$ cat src/rtl/demux_2_steer_pkg.sv
// Shared select encodings, default widths and slot state for the 1:2 steering demux.
// Imported by the top level and by each output slot.
package demux_2_steer_pkg;

  localparam logic DEMUX_SEL_CH0 = 1'b0;
  localparam logic DEMUX_SEL_CH1 = 1'b1;

  localparam int DEMUX_WIDTH = 16;
  localparam int DEMUX_CNT_W = 8;

  typedef enum logic {
    SLOT_EMPTY = 1'b0,
    SLOT_FULL  = 1'b1
  } slotState_t;

endpackage

$ cat src/rtl/demux_slot.sv
// One-entry valid/ready output register; a word loaded at edge k is visible in cycle k+1.
// Backpressure: canLoad drops only while full and the consumer stalls; data is frozen then.
module demux_slot
  import demux_2_steer_pkg::*;
#(
  parameter int WIDTH = DEMUX_WIDTH
) (
  input  logic             clk,
  input  logic             rstN,
  input  logic             load,
  input  logic [WIDTH-1:0] loadData,
  output logic             canLoad,
  input  logic             drainReady,
  output logic [WIDTH-1:0] slotData,
  output logic             slotValid
);

  slotState_t state;
  slotState_t stateNext;

  always_ff @(posedge clk or negedge rstN) begin
    if (!rstN) begin
      state <= SLOT_EMPTY;
    end else begin
      state <= stateNext;
    end
  end

  always_comb begin
    stateNext = state;
    canLoad   = 1'b0;
    case (state)
      SLOT_EMPTY: begin
        canLoad = 1'b1;
        if (load) stateNext = SLOT_FULL;
      end
      SLOT_FULL: begin
        // A draining slot can take a new word in the same cycle.
        canLoad = drainReady;
        if (drainReady && !load) stateNext = SLOT_EMPTY;
      end
      default: stateNext = SLOT_EMPTY;
    endcase
  end

  // Data only moves on a load, so it holds across drains and stalls.
  always_ff @(posedge clk or negedge rstN) begin
    if (!rstN) begin
      slotData <= '0;
    end else if (load) begin
      slotData <= loadData;
    end
  end

  assign slotValid = (state == SLOT_FULL);

endmodule

$ cat src/rtl/demux_2_steer.sv
// Registered 1:2 demux steering each word by in_sel into one of two slots, one cycle latency.
// in_ready follows only the selected slot, so a stalled channel never blocks the other.
module demux_2_steer
  import demux_2_steer_pkg::*;
#(
  parameter int WIDTH = DEMUX_WIDTH,
  parameter int CNT_W = DEMUX_CNT_W
) (
  input  logic             sysclk,
  input  logic             sys_rst_n,
  input  logic             enable,
  input  logic [WIDTH-1:0] in_data,
  input  logic             in_sel,
  input  logic             in_valid,
  output logic             in_ready,
  output logic [WIDTH-1:0] out0_data,
  output logic             out0_valid,
  input  logic             out0_ready,
  output logic [WIDTH-1:0] out1_data,
  output logic             out1_valid,
  input  logic             out1_ready,
  output logic [CNT_W-1:0] cnt0,
  output logic [CNT_W-1:0] cnt1
);

  logic canLoad0;
  logic canLoad1;
  logic targetFree;
  logic xfer;
  logic load0;
  logic load1;

  assign targetFree = (in_sel == DEMUX_SEL_CH1) ? canLoad1 : canLoad0;
  // Gating with reset keeps the upstream from seeing a ready while slots are held clear.
  assign in_ready   = sys_rst_n & enable & targetFree;
  assign xfer       = in_valid & in_ready;
  assign load0      = xfer & (in_sel == DEMUX_SEL_CH0);
  assign load1      = xfer & (in_sel == DEMUX_SEL_CH1);

  demux_slot #(.WIDTH(WIDTH)) uSlot0 (
    .clk        (sysclk),
    .rstN       (sys_rst_n),
    .load       (load0),
    .loadData   (in_data),
    .canLoad    (canLoad0),
    .drainReady (out0_ready),
    .slotData   (out0_data),
    .slotValid  (out0_valid)
  );

  demux_slot #(.WIDTH(WIDTH)) uSlot1 (
    .clk        (sysclk),
    .rstN       (sys_rst_n),
    .load       (load1),
    .loadData   (in_data),
    .canLoad    (canLoad1),
    .drainReady (out1_ready),
    .slotData   (out1_data),
    .slotValid  (out1_valid)
  );

  // Counters track accepted input words only; they wrap naturally.
  always_ff @(posedge sysclk or negedge sys_rst_n) begin
    if (!sys_rst_n) begin
      cnt0 <= '0;
      cnt1 <= '0;
    end else begin
      if (load0) cnt0 <= cnt0 + 1'b1;
      if (load1) cnt1 <= cnt1 + 1'b1;
    end
  end

endmodule

$ cat config.mk
export PLATFORM = asap7
export DESIGN_NAME = demux_2_steer
export DESIGN_NICKNAME = d
export VERILOG_FILES = /design/src/rtl/demux_2_steer_pkg.sv /design/src/rtl/demux_slot.sv /design/src/rtl/demux_2_steer.sv
export SDC_FILE = /design/constraint.sdc
export NUM_CORES = 1
export LEC_CHECK = 0
export BUFFER_PORTS_ARGS = -buffer_cell BUFx2_ASAP7_75t_R
export CAP_MARGIN = 20
export CORE_MARGIN = 1
export CORE_UTILIZATION = 53
export CORNER = BC
export DETAILED_ROUTE_END_ITERATION = 8
export MAX_ROUTING_LAYER = M5
export PLACE_DENSITY = 0.81
export SYNTH_ARGS = -nofsm -noshare
export SYNTH_HDL_FRONTEND = slang
export SYNTH_SLANG_ARGS = --single-unit
$ cat constraint.sdc
# times in ps, capacitances in fF
create_clock -name sysclk -period 193 [get_ports sysclk]
set_clock_uncertainty 15 [all_clocks]
set_input_delay 38.6 -clock sysclk [delete_from_list [all_inputs] [get_ports sysclk]]
set_output_delay 38.6 -clock sysclk [all_outputs]
set_load 5 [all_outputs]
==> run_results.csv, run 1 <==
group,metric,value,unit
floorplan,start_util,53.9,%
placement,hpwl,486,µm
timing,slew-limit-headroom,65.1,%
logic_synthesis,synth_top_area_share,57.0,%
setup_path,rrSetupSlack,1,ps
setup_path,path_cells,"NOR2x1 > AO21x1 > AOI21x1 > BUFx3",
cells_and_area,area_growth_syn_to_layout,31.7,%
timing,report.final.slew_viol_count,0,
timing,hold_violations,0,
global_routing,grt_pass1_vias,2237,
global_routing,overflow,0,
min_path,min_to,"uSlot0.slotValid$_DFF_PN0_",
clock_network,path_clk_slew,30,ps
clock_network,cts_buffers,5,
timing,max_clock_freq,4.97,GHz
logic_synthesis,synth_warnings,1,
detailed_routing,drtIter0Drc,55,
cells_and_area,final_area,43.8,µm²
setup_path,r2r-start,"uSlot1.slotValid$_DFF_PN0_",
clock_network,tritoncts,"done",
timing,rsz0062_at_grt,"true",
clock_network,htreeDepth,2,
setup_path,cp.required,139,ps
floorplan,rows,29,
detailed_routing,wl_per_cell,1.53,µm
run_status,violations,"setup timing",
cells_and_area,num_antenna_cells,0,
global_routing,grt.total_usage,10.5,%
timing,timing.final.crit_share,104,%
setup_path,r2r-end,"cnt1[7]$_DFFE_PN0P_",
floorplan,chipWidth,9.92,µm
timing,layout_setup_ws,-8.06,ps
logic_synthesis,synth_area_leaders,"DFFASRHQNx1, AND2x2, AO21x1, INVx1, XNOR2x2",
min_path,holdCritStartpoint,"out0_ready",
logic_synthesis,syn_avg_cell_area,0.150,µm²
logic_synthesis,synth_largest_area_cell,"DFFASRHQNx1",
logic_synthesis,synth_seq_cells,50,
detailed_routing,drc_errors,0,
power,ir_drop,0.00626,V
power,powerDensity,28400,nW/µm²
cells_and_area,most-common-layout-cells,"BUFx2, INVx1, DFFASRHQNx1, TIEHIx1, AND2x2",
detailed_routing,vias,2392,
cells_and_area,drive_gt1_share,42.3,%
setup_path,crit_slowest_cell,"DFFASRHQNx1",
power,power_leakage,0.0210,µW
job,drv_cap,0,
min_path,whs_path_depth,3,
cells_and_area,final_core_util,70.9,%
detailed_routing,drtAntennaViolNets,0,
min_path,hp-class,"in2reg",
floorplan,core,61.7,µm²
run_status,status,"finished, violations left",
logic_synthesis,syn_area,33.3,µm²
clock_network,clock-root-buffer,"BUFx2",
setup_path,cp_slowest_stage_delay,49,ps
detailed_routing,drt_wl_total,635,µm
clock_network,cts_hold_buf,0,
detailed_routing,drtPass1Iterations,4,
timing,setup_viol,1,
global_routing,grt_pass1_wl,1000,µm
setup_path,r2r_cells,6,
cells_and_area,final_common_cell,"BUFx2",
clock_network,cts.sinks,50,
setup_path,crit_path_end_kind,"primary output",
setup_path,worstPathArrival,147,ps
clock_network,clk_latency,41,ps
global_routing,grt_max_degree,51,
placement,gp_congestion,0.564,
logic_synthesis,yosysSeqAreaShare,57.0,%
timing,min_period,201,ps
cells_and_area,fillCellCount,349,
timing,tightest_slew,112,ps
cells_and_area,layout.nets,380,
floorplan,die-area,98.4,µm²
placement,place.port_buffers,73,
setup_path,crit_path_start_kind,"flip-flop",
placement,placed_area,42.7,µm²
clock_network,clock_path_buffers,2,
floorplan,io_pins,74,
setup_path,criticalPathCategory,"reg2out",
floorplan,die_y,9.92,µm
logic_synthesis,postSynthCellCount,221,
detailed_routing,drt-vias-per-instance,5.76,
setup_path,crit_fanout,2,
logic_synthesis,synth_cell_types,25,
[how the worst max path moves through the flow]
stage / start / to / slack (ps) / depth (start not counted)
after CTS: uSlot1.slotValid$_DFF_PN0_ / in_ready / -11 / 4
after detailed placement: enable / cnt0[7]$_DFFE_PN0P_ / 0.2 / 5
after global routing: uSlot1.slotValid$_DFF_PN0_ / in_ready / -15 / 4
after floorplan: uSlot0.slotValid$_DFF_PN0_ / cnt0[5]$_DFFE_PN0P_ / 9 / 5
after global placement: enable / cnt0[7]$_DFFE_PN0P_ / 2 / 5
final: uSlot1.slotValid$_DFF_PN0_ / in_ready / -8 / 4
[synthesized netlist by cell type, drive strengths merged]
master,n
INV,52
DFFASRHQN,50
AND2,33
AO21,31
XNOR2,13
BUF,7
OR3,7
OR2,6
OR4,5
NAND2,3
OA21,3
NOR2,2
OAI21,2
OR5,2
AND3,1
AND5,1
AOI21,1
NOR3,1
TIEHI,1
[what timing repair did]
action | 4_1_cts | 5_1_grt
setup buffers | 1 | 4
resized for setup | 2 | 2
pin swaps | 1 | 6
setup endpoints to repair | 1 | 13
[worst max-delay path, delay by kind of cell, from the launching register on]
| family | cells | cell delay, ps |
|---|---|---|
| AND/OR/NAND/NOR | 1 | 13 |
| buffers and inverters | 1 | 17 |
| flip-flops | 1 | 49 |
| AO/OA/AOI/OAI | 2 | 28 |
[sequential cells by signal, summed over array words and instances, names as in the netlist]
signal and cells:
uSlot0.slotData 16, uSlot0.slotValid 1, uSlot1.slotData 16, cnt0 8
cnt1 8, uSlot1.slotValid 1
[cell families after synthesis]
group,count (synthesis),synth area share [%]
other,1,0.132
buffers and inverters,59,8.68
xor gates and xnor gates,13,6.40
and+or+nand+nor,61,17.7
AOI/OAI and AO/OA,37,10.1
DFF,50,57.0
[layer usage]
| layer | vias up | global-route usage, % | wire length [µm] | part of all wire (%) |
|---|---|---|---|---|
| M1 | 883 | - | - | - |
| M2 | 1287 | 16.5 | 220 | 35 |
| M3 | 167 | 16.5 | 311 | 49 |
| M4 | 55 | 2.61 | 60 | 9.4 |
| M5 | 0 | 3.88 | 43 | 6.8 |
| M6 | 0 | - | 0 | 0 |
| M7 | - | - | 0 | 0 |
[per-stage QoR]
step / TNS, ps / hold WS (ps) / cells / worst slack, ps / power (µW)
after floorplan: 0 / 6.70 / 270 / 8.92 / 895
after global placement: 0 / 26.8 / 404 / 1.72 / 1050
after detailed placement: 0 / 27.4 / 404 / 0.200 / 1060
after CTS: -12.3 / 0.754 / 411 / -10.9 / 1230
after global routing: -19.2 / 0.629 / 415 / -15.0 / 1280
final: -8.06 / 2.44 / 415 / -8.06 / 1240
[report_power, final]
group	switching (µW)	total (µW)	internal (µW)
clock network	118	180	61.7
registers	57.3	511	454
logic	324	552	228
total	500	1240	744
[layout make-up]
cell class	count	area (µm²)	share of cell area (%)
clock buffer	6	0.539	1.23
timing repair buffer	87	6.69	15.3
inverter	52	2.27	5.19
tap	58	1.69	3.86
clock inverter	1	0.0729	0.166
sequential	50	19.0	43.3
multi-input combinational	111	11.4	26.0
tie	50	2.19	4.99
(Power assumes the default switching activity.)
==> run 2, diff against run 1 <==
Settings changed: BUFFER_PORTS_ARGS -buffer_cell BUFx2_ASAP7_75t_R to not set, CORE_UTILIZATION 53 to 62, DONT_BUFFER_PORTS set to 1, MAX_ROUTING_LAYER M5 to not set, PLACE_DENSITY 0.81 to 0.8.
==> run 2 against run 1 <==
  * The flow still finishes with violations (setup timing)
  * Highest routed layer unchanged
  * Die area down 12%
  * Clock power about the same
  * Critical path depth down 1
  * First-iteration DRC count down 31%
  * Core utilization up 6.1 points
  * Global-route usage down 1.9 points
  * Fmax up 1.8%
  * Largest power group is now sequential cells
==> run_results.csv, run 2 (synthesis gave the netlist of run 1 again) <==
group,metric,value,unit
run_status,status,"finished, violations left",
run_status,violations,"setup timing",
global_routing,grt_pass1_wl,936,µm
floorplan,io_pins,74,
detailed_routing,wl_m2,185,µm
cells_and_area,final_core_util,77.0,%
clock_network,clk_latency,42,ps
timing,whs,2.53,ps
setup_path,cp.required,139,ps
min_path,hp-class,"in2reg",
setup_path,path_cells,"NOR2x1 > AO21x1 > AOI21x1",
power,internal_power,639,µW
power,switching_share,43.1,%
floorplan,die-area,86.9,µm²
timing,min_period,197,ps
detailed_routing,drc_errors,0,
floorplan,rows,26,
clock_network,path_clk_slew,35,ps
detailed_routing,drtIter0Drc,38,
power,p_clk_share,15.8,%
setup_path,crit_path_start_kind,"flip-flop",
setup_path,crit_fanout,2,
clock_network,htreeDepth,2,
min_path,holdCritStartpoint,"in_data[2]",
global_routing,grt.total_usage,8.59,%
cells_and_area,layout.nets,324,
setup_path,r2r-start,"uSlot1.slotValid$_DFF_PN0_",
detailed_routing,vias,2139,
clock_network,clock-root-buffer,"BUFx2",
clock_network,cts.sinks,50,
setup_path,r2r_cells,5,
cells_and_area,num_antenna_cells,0,
timing,layout_setup_ws,-4.47,ps
placement,dp_worst_setup_slack,5.17,ps
timing,rsz0062_at_grt,"true",
detailed_routing,drtPass1Iterations,4,
global_routing,grt_pass1_vias,1915,
timing,max_clock_freq,5.06,GHz
cells_and_area,drive_gt1_share,31.8,%
power,p_switching,485,µW
timing,timing.final.crit_share,102,%
setup_path,rrSetupSlack,3,ps
setup_path,crit_slowest_cell,"DFFASRHQNx1",
timing,hold_violations,0,
detailed_routing,wl_m4,92,µm
clock_network,clock_path_buffers,2,
timing,setup_viol,1,
placement,gp_congestion,0.513,
setup_path,worstPathArrival,144,ps
clock_network,tritoncts,"done",
timing,report.final.slew_viol_count,0,
clock_network,cts_buffers,5,
setup_path,criticalPathCategory,"reg2out",
cells_and_area,final_common_cell,"INVx1",
floorplan,core,51.2,µm²
setup_path,r2r-end,"cnt1[6]$_DFFE_PN0P_",
global_routing,grt_max_degree,51,
power,powerDensity,28500,nW/µm²
timing,slew-limit-headroom,49.4,%
min_path,min_to,"uSlot1.slotData[2]$_DFFE_PN0P_",
setup_path,cp_slowest_stage_delay,49,ps
global_routing,overflow,0,
floorplan,die_y,9.32,µm
power,p_seq_share,45.7,%
power,pwr-share-comb,38.4,%
detailed_routing,drt-vias-per-instance,6.04,
floorplan,start_util,65.0,%
detailed_routing,drt_wl_total,605,µm
power,ir_drop,0.00572,V
cells_and_area,most-common-layout-cells,"INVx1, DFFASRHQNx1, TIEHIx1",
cells_and_area,reg.largest.list,"uSlot0.slotData x16, uSlot1.slotData x16",
cells_and_area,area_growth_syn_to_layout,18.5,%
placement,place.port_buffers,0,
timing,tightest_slew,162,ps
power,power_leakage,0.0180,µW
min_path,whs_path_depth,3,
placement,hpwl,434,µm
floorplan,chipWidth,9.32,µm
setup_path,crit_path_end_kind,"primary output",
detailed_routing,wl_per_cell,1.71,µm
detailed_routing,drtAntennaViolNets,0,
job,drv_cap,0,
detailed_routing,routed-wl-m3,284,µm
[run 2: cell count changes in the layout (fill, tap and decap cells not counted), sizes merged]
cell  before  now
INV       53   55
BUF       93   36
[run 2: how the worst max path moves through the flow]
| stage | to | cells after the start | startpoint | slack, ps |
|---|---|---|---|---|
| 2_1_floorplan | cnt0[5]$_DFFE_PN0P_ | 5 | uSlot0.slotValid$_DFF_PN0_ | 9 |
| 3_3_place_gp | cnt0[7]$_DFFE_PN0P_ | 4 | uSlot0.slotValid$_DFF_PN0_ | 8 |
| 3_5_place_dp | cnt0[7]$_DFFE_PN0P_ | 4 | uSlot0.slotValid$_DFF_PN0_ | 5 |
| 4_1_cts | in_ready | 3 | uSlot1.slotValid$_DFF_PN0_ | -5 |
| 5_1_grt | in_ready | 3 | uSlot1.slotValid$_DFF_PN0_ | -11 |
| 6_report | in_ready | 3 | uSlot1.slotValid$_DFF_PN0_ | -4 |
[run 2: critical path: cells and delay by family (launching register included)]
family	cells	cell delay, ps
DFF	1	49
AOI/OAI and AO/OA	2	40
and+or+nand+nor	1	12
[run 2: what timing repair did]
item                                    4_1_cts  5_1_grt
hold buffers                                 19        5
endpoints found under the setup margin        1       11
pin swaps                                     1        4
resized for setup                             0        3
hold endpoints to repair                     83        9
cloned                                        0        0
setup buffers                                 1        1
[run 2: power groups by stage]
stage               clock network, µW  registers, µW  logic [µW]
floorplan                           0            520         375
global placement                    0            523         406
detailed placement                  0            524         408
CTS                               178            515         427
global route                      191            520         447
finish                            178            514         432
[run 2: metal layers]
metal | part of all wire (%) | GRT usage (%) | up-vias
M7 | 0 | 0 | -
M6 | 0 | 0 | 0
M5 | 7.1 | 4.06 | 0
M4 | 15 | 3.89 | 51
M3 | 47 | 16.4 | 199
M2 | 31 | 18.3 | 1118
M1 | - | - | 771
[run 2: area by class of cell]
type | count | area [µm²]
fill | 254 | 11.8
multi-input combinational | 111 | 11.4
timing repair buffer | 31 | 2.48
tie | 50 | 2.19
tap | 52 | 1.52
inverter | 52 | 2.27
clock inverter | 3 | 0.248
sequential | 50 | 19.0
clock buffer | 5 | 0.365
[run 2: stage by stage]
| stage | instances | total power (µW) | TNS, ps | area [µm²] |
|---|---|---|---|---|
| global placement | 320 | 929 | 0 | 36.8 |
| CTS | 348 | 1120 | -8.23 | 38.9 |
| global route | 354 | 1160 | -12.2 | 39.4 |
| floorplan | 270 | 895 | 0 | 35.4 |
| detailed placement | 320 | 932 | 0 | 36.8 |
| finish | 354 | 1120 | -4.47 | 39.4 |
==> run 3, diff against run 2 <==
--- a/config.mk
+++ b/config.mk
@@ -7,10 +7,12 @@
 export LEC_CHECK = 0
 export CAP_MARGIN = 20
+export CELL_PAD_IN_SITES_DETAIL_PLACEMENT = 2
+export CELL_PAD_IN_SITES_GLOBAL_PLACEMENT = 2
 export CORE_MARGIN = 1
-export CORE_UTILIZATION = 62
+export CORE_UTILIZATION = 40
 export CORNER = BC
 export DETAILED_ROUTE_END_ITERATION = 8
 export DONT_BUFFER_PORTS = 1
-export PLACE_DENSITY = 0.8
+export PLACE_DENSITY_LB_ADDON = 0.1
 export SYNTH_ARGS = -nofsm -noshare
 export SYNTH_HDL_FRONTEND = slang
==> constraint.sdc (replaced) <==
# times in ps, capacitances in fF
create_clock -name sysclk -period 193 [get_ports sysclk]
set_clock_uncertainty 15 [all_clocks]
set_input_delay 19.3 -clock sysclk [delete_from_list [all_inputs] [get_ports sysclk]]
set_output_delay 19.3 -clock sysclk [all_outputs]
set_load 5 [all_outputs]
==> run 3 against run 2 <==
  * Clock-buffer cell count increased by 2
  * Sequential cell count unchanged
  * Total power is 1.4% higher
  * Routed wire length rose by 28%
  * Critical path type is now reg2reg
  * Largest cell class unchanged
  * The run now ends clean
  * Largest power group unchanged
==> run_results.csv, run 3 (synthesis gave the netlist of run 1 again) <==
group,metric,value,unit
run_status,status,"finished, final reports clean",
min_path,hp-class,"in2reg",
setup_path,r2r_cells,5,
detailed_routing,drt_wl_total,775,µm
clock_network,clock_path_buffers,2,
min_path,holdCritStartpoint,"out0_ready",
placement,gp_congestion,0.531,
placement,place.port_buffers,0,
setup_path,worstSetupStartpoint,"uSlot0.slotValid$_DFF_PN0_",
timing,rsz0062_at_grt,"true",
setup_path,crit_path_end_kind,"flip-flop",
timing,finalSetupTns,0,ps
detailed_routing,drt-vias-per-instance,5.48,
clock_network,cts_buffers,5,
global_routing,overflow,0,
timing,max_clock_freq,5.28,GHz
global_routing,grt_max_degree,51,
clock_network,cts.sinks,50,
global_routing,grt_pass1_wl,1240,µm
setup_path,criticalPathCategory,"reg2reg",
power,powerDensity,26500,nW/µm²
clock_network,htreeDepth,2,
cells_and_area,reg.largest.list,"uSlot0.slotData x16, uSlot1.slotData x16",
detailed_routing,drtIter0Drc,8,
cells_and_area,area_growth_syn_to_layout,29.2,%
detailed_routing,drtPass1Iterations,3,
detailed_routing,vias,2259,
setup_path,crit_path_start_kind,"flip-flop",
placement,hpwl,514,µm
setup_path,cp.required,208,ps
timing,layout_setup_ws,3.71,ps
setup_path,crit_slowest_cell,"DFFASRHQNx1",
min_path,whs_path_depth,5,
timing,min_period,189,ps
setup_path,r2r-start,"uSlot0.slotValid$_DFF_PN0_",
cells_and_area,num_antenna_cells,0,
cells_and_area,layout.nets,368,
setup_path,cp_slowest_stage_delay,56,ps
timing,hold_violations,0,
floorplan,core,80.8,µm²
floorplan,rows,33,
power,power_leakage,0.0200,µW
timing,whs,6.29,ps
cells_and_area,drive_gt1_share,40.2,%
timing,report.final.slew_viol_count,0,
job,drv_cap,0,
timing,setup_viol,0,
clock_network,tritoncts,"done",
clock_network,clk_latency,42,ps
cells_and_area,fillCellCount,568,
timing,timing.final.crit_share,98.1,%
setup_path,path_cells,"NOR2x2 > OR4x2 > BUFx3 > OR4x1 > XNOR2x1",
detailed_routing,drtAntennaViolNets,0,
global_routing,grt_pass1_vias,2444,
cells_and_area,final_core_util,53.2,%
floorplan,die_y,11.1,µm
cells_and_area,most-common-layout-cells,"BUFx2, INVx1, DFFASRHQNx1, TIEHIx1, AND2x2",
floorplan,chipWidth,11.1,µm
global_routing,grt.total_usage,8.03,%
floorplan,io_pins,74,
detailed_routing,wl_per_cell,1.88,µm
floorplan,start_util,41.1,%
setup_path,r2r-end,"cnt0[5]$_DFFE_PN0P_",
setup_path,rrSetupSlack,4,ps
setup_path,worstPathArrival,205,ps
placement,dp_worst_setup_slack,1.28,ps
min_path,min_to,"uSlot0.slotValid$_DFF_PN0_",
floorplan,die-area,124,µm²
timing,tightest_slew,165,ps
timing,slew-limit-headroom,48.6,%
clock_network,path_clk_slew,31,ps
placement,placed_area,37.3,µm²
cells_and_area,final_area,43.0,µm²
setup_path,crit_fanout,7,
cells_and_area,final_common_cell,"BUFx2",
power,ir_drop,0.00459,V
clock_network,clock-root-buffer,"BUFx2",
detailed_routing,drc_errors,0,
run 3: cell count changes in the layout (fill, tap and decap cells not counted):
| cell | previous run | this run |
|---|---|---|
| INVx4 | 2 | 0 |
| OR3x1 | 6 | 7 |
| BUFx4f | 0 | 1 |
| BUFx6f | 2 | 1 |
| OR3x2 | 1 | 0 |
| BUFx3 | 5 | 6 |
| BUFx2 | 29 | 74 |
run 3: power by group:
group / internal [µW] / switching [µW] / total, µW
sequential: 454 / 61.5 / 516
clock: 51.6 / 120 / 172
combinational: 149 / 302 / 452
run 3: worst max-delay path, delay by kind of cell, from the launching register on:
| kind | cells | cell delay (ps) |
|---|---|---|
| flops | 1 | 56 |
| xor+xnor | 1 | 10 |
| buf+inv | 1 | 18 |
| simple gates | 3 | 78 |
run 3: worst max path at each step:
stage | cells past startpoint | slack (ps) | endpoint
floorplan | 5 | 9 | cnt0[5]$_DFFE_PN0P_
global placement | 4 | 5 | cnt0[7]$_DFFE_PN0P_
detailed placement | 4 | 1 | cnt0[7]$_DFFE_PN0P_
CTS | 5 | 1 | cnt0[5]$_DFFE_PN0P_
global route | 5 | -2 | cnt0[5]$_DFFE_PN0P_
finish | 5 | 4 | cnt0[5]$_DFFE_PN0P_
run 3: cell type report:
type                    instances  area, µm²  share of cell area [%]
tie cells                      50       2.19                    5.09
clock inverters                 1     0.0729                   0.170
inverters                      52       2.27                    5.29
flip-flops and latches         50       19.0                    44.1
repair buffers                 75       5.67                    13.2
well taps                      66       1.92                    4.48
multi-input cells             111       11.4                    26.5
clock buffers                   7      0.510                    1.19
run 3: per-layer routing:
layer,up-vias,routed length [µm],global-route usage (%)
M6,0,0,0
M1,861,-,-
M2,1239,257,15.2
M5,0,37,2.44
M7,-,0,0
M4,46,83,4.31
M3,113,396,17.2
run 3: timing repair:
| action | 4_1_cts | 5_1_grt |
|---|---|---|
| gates resized for setup | 0 | 2 |
| pin swaps | 1 | 6 |
| hold endpoints to repair | 93 | 0 |
| hold buffers | 68 | 0 |
| setup endpoints to repair | 1 | 26 |
| setup buffers | 0 | 1 |
run 3: metrics by stage:
step,cells,total power [µW]
after floorplan,270,895
after CTS,411,1150
after global routing,412,1180
final,412,1140
after detailed placement,335,938
after global placement,335,932
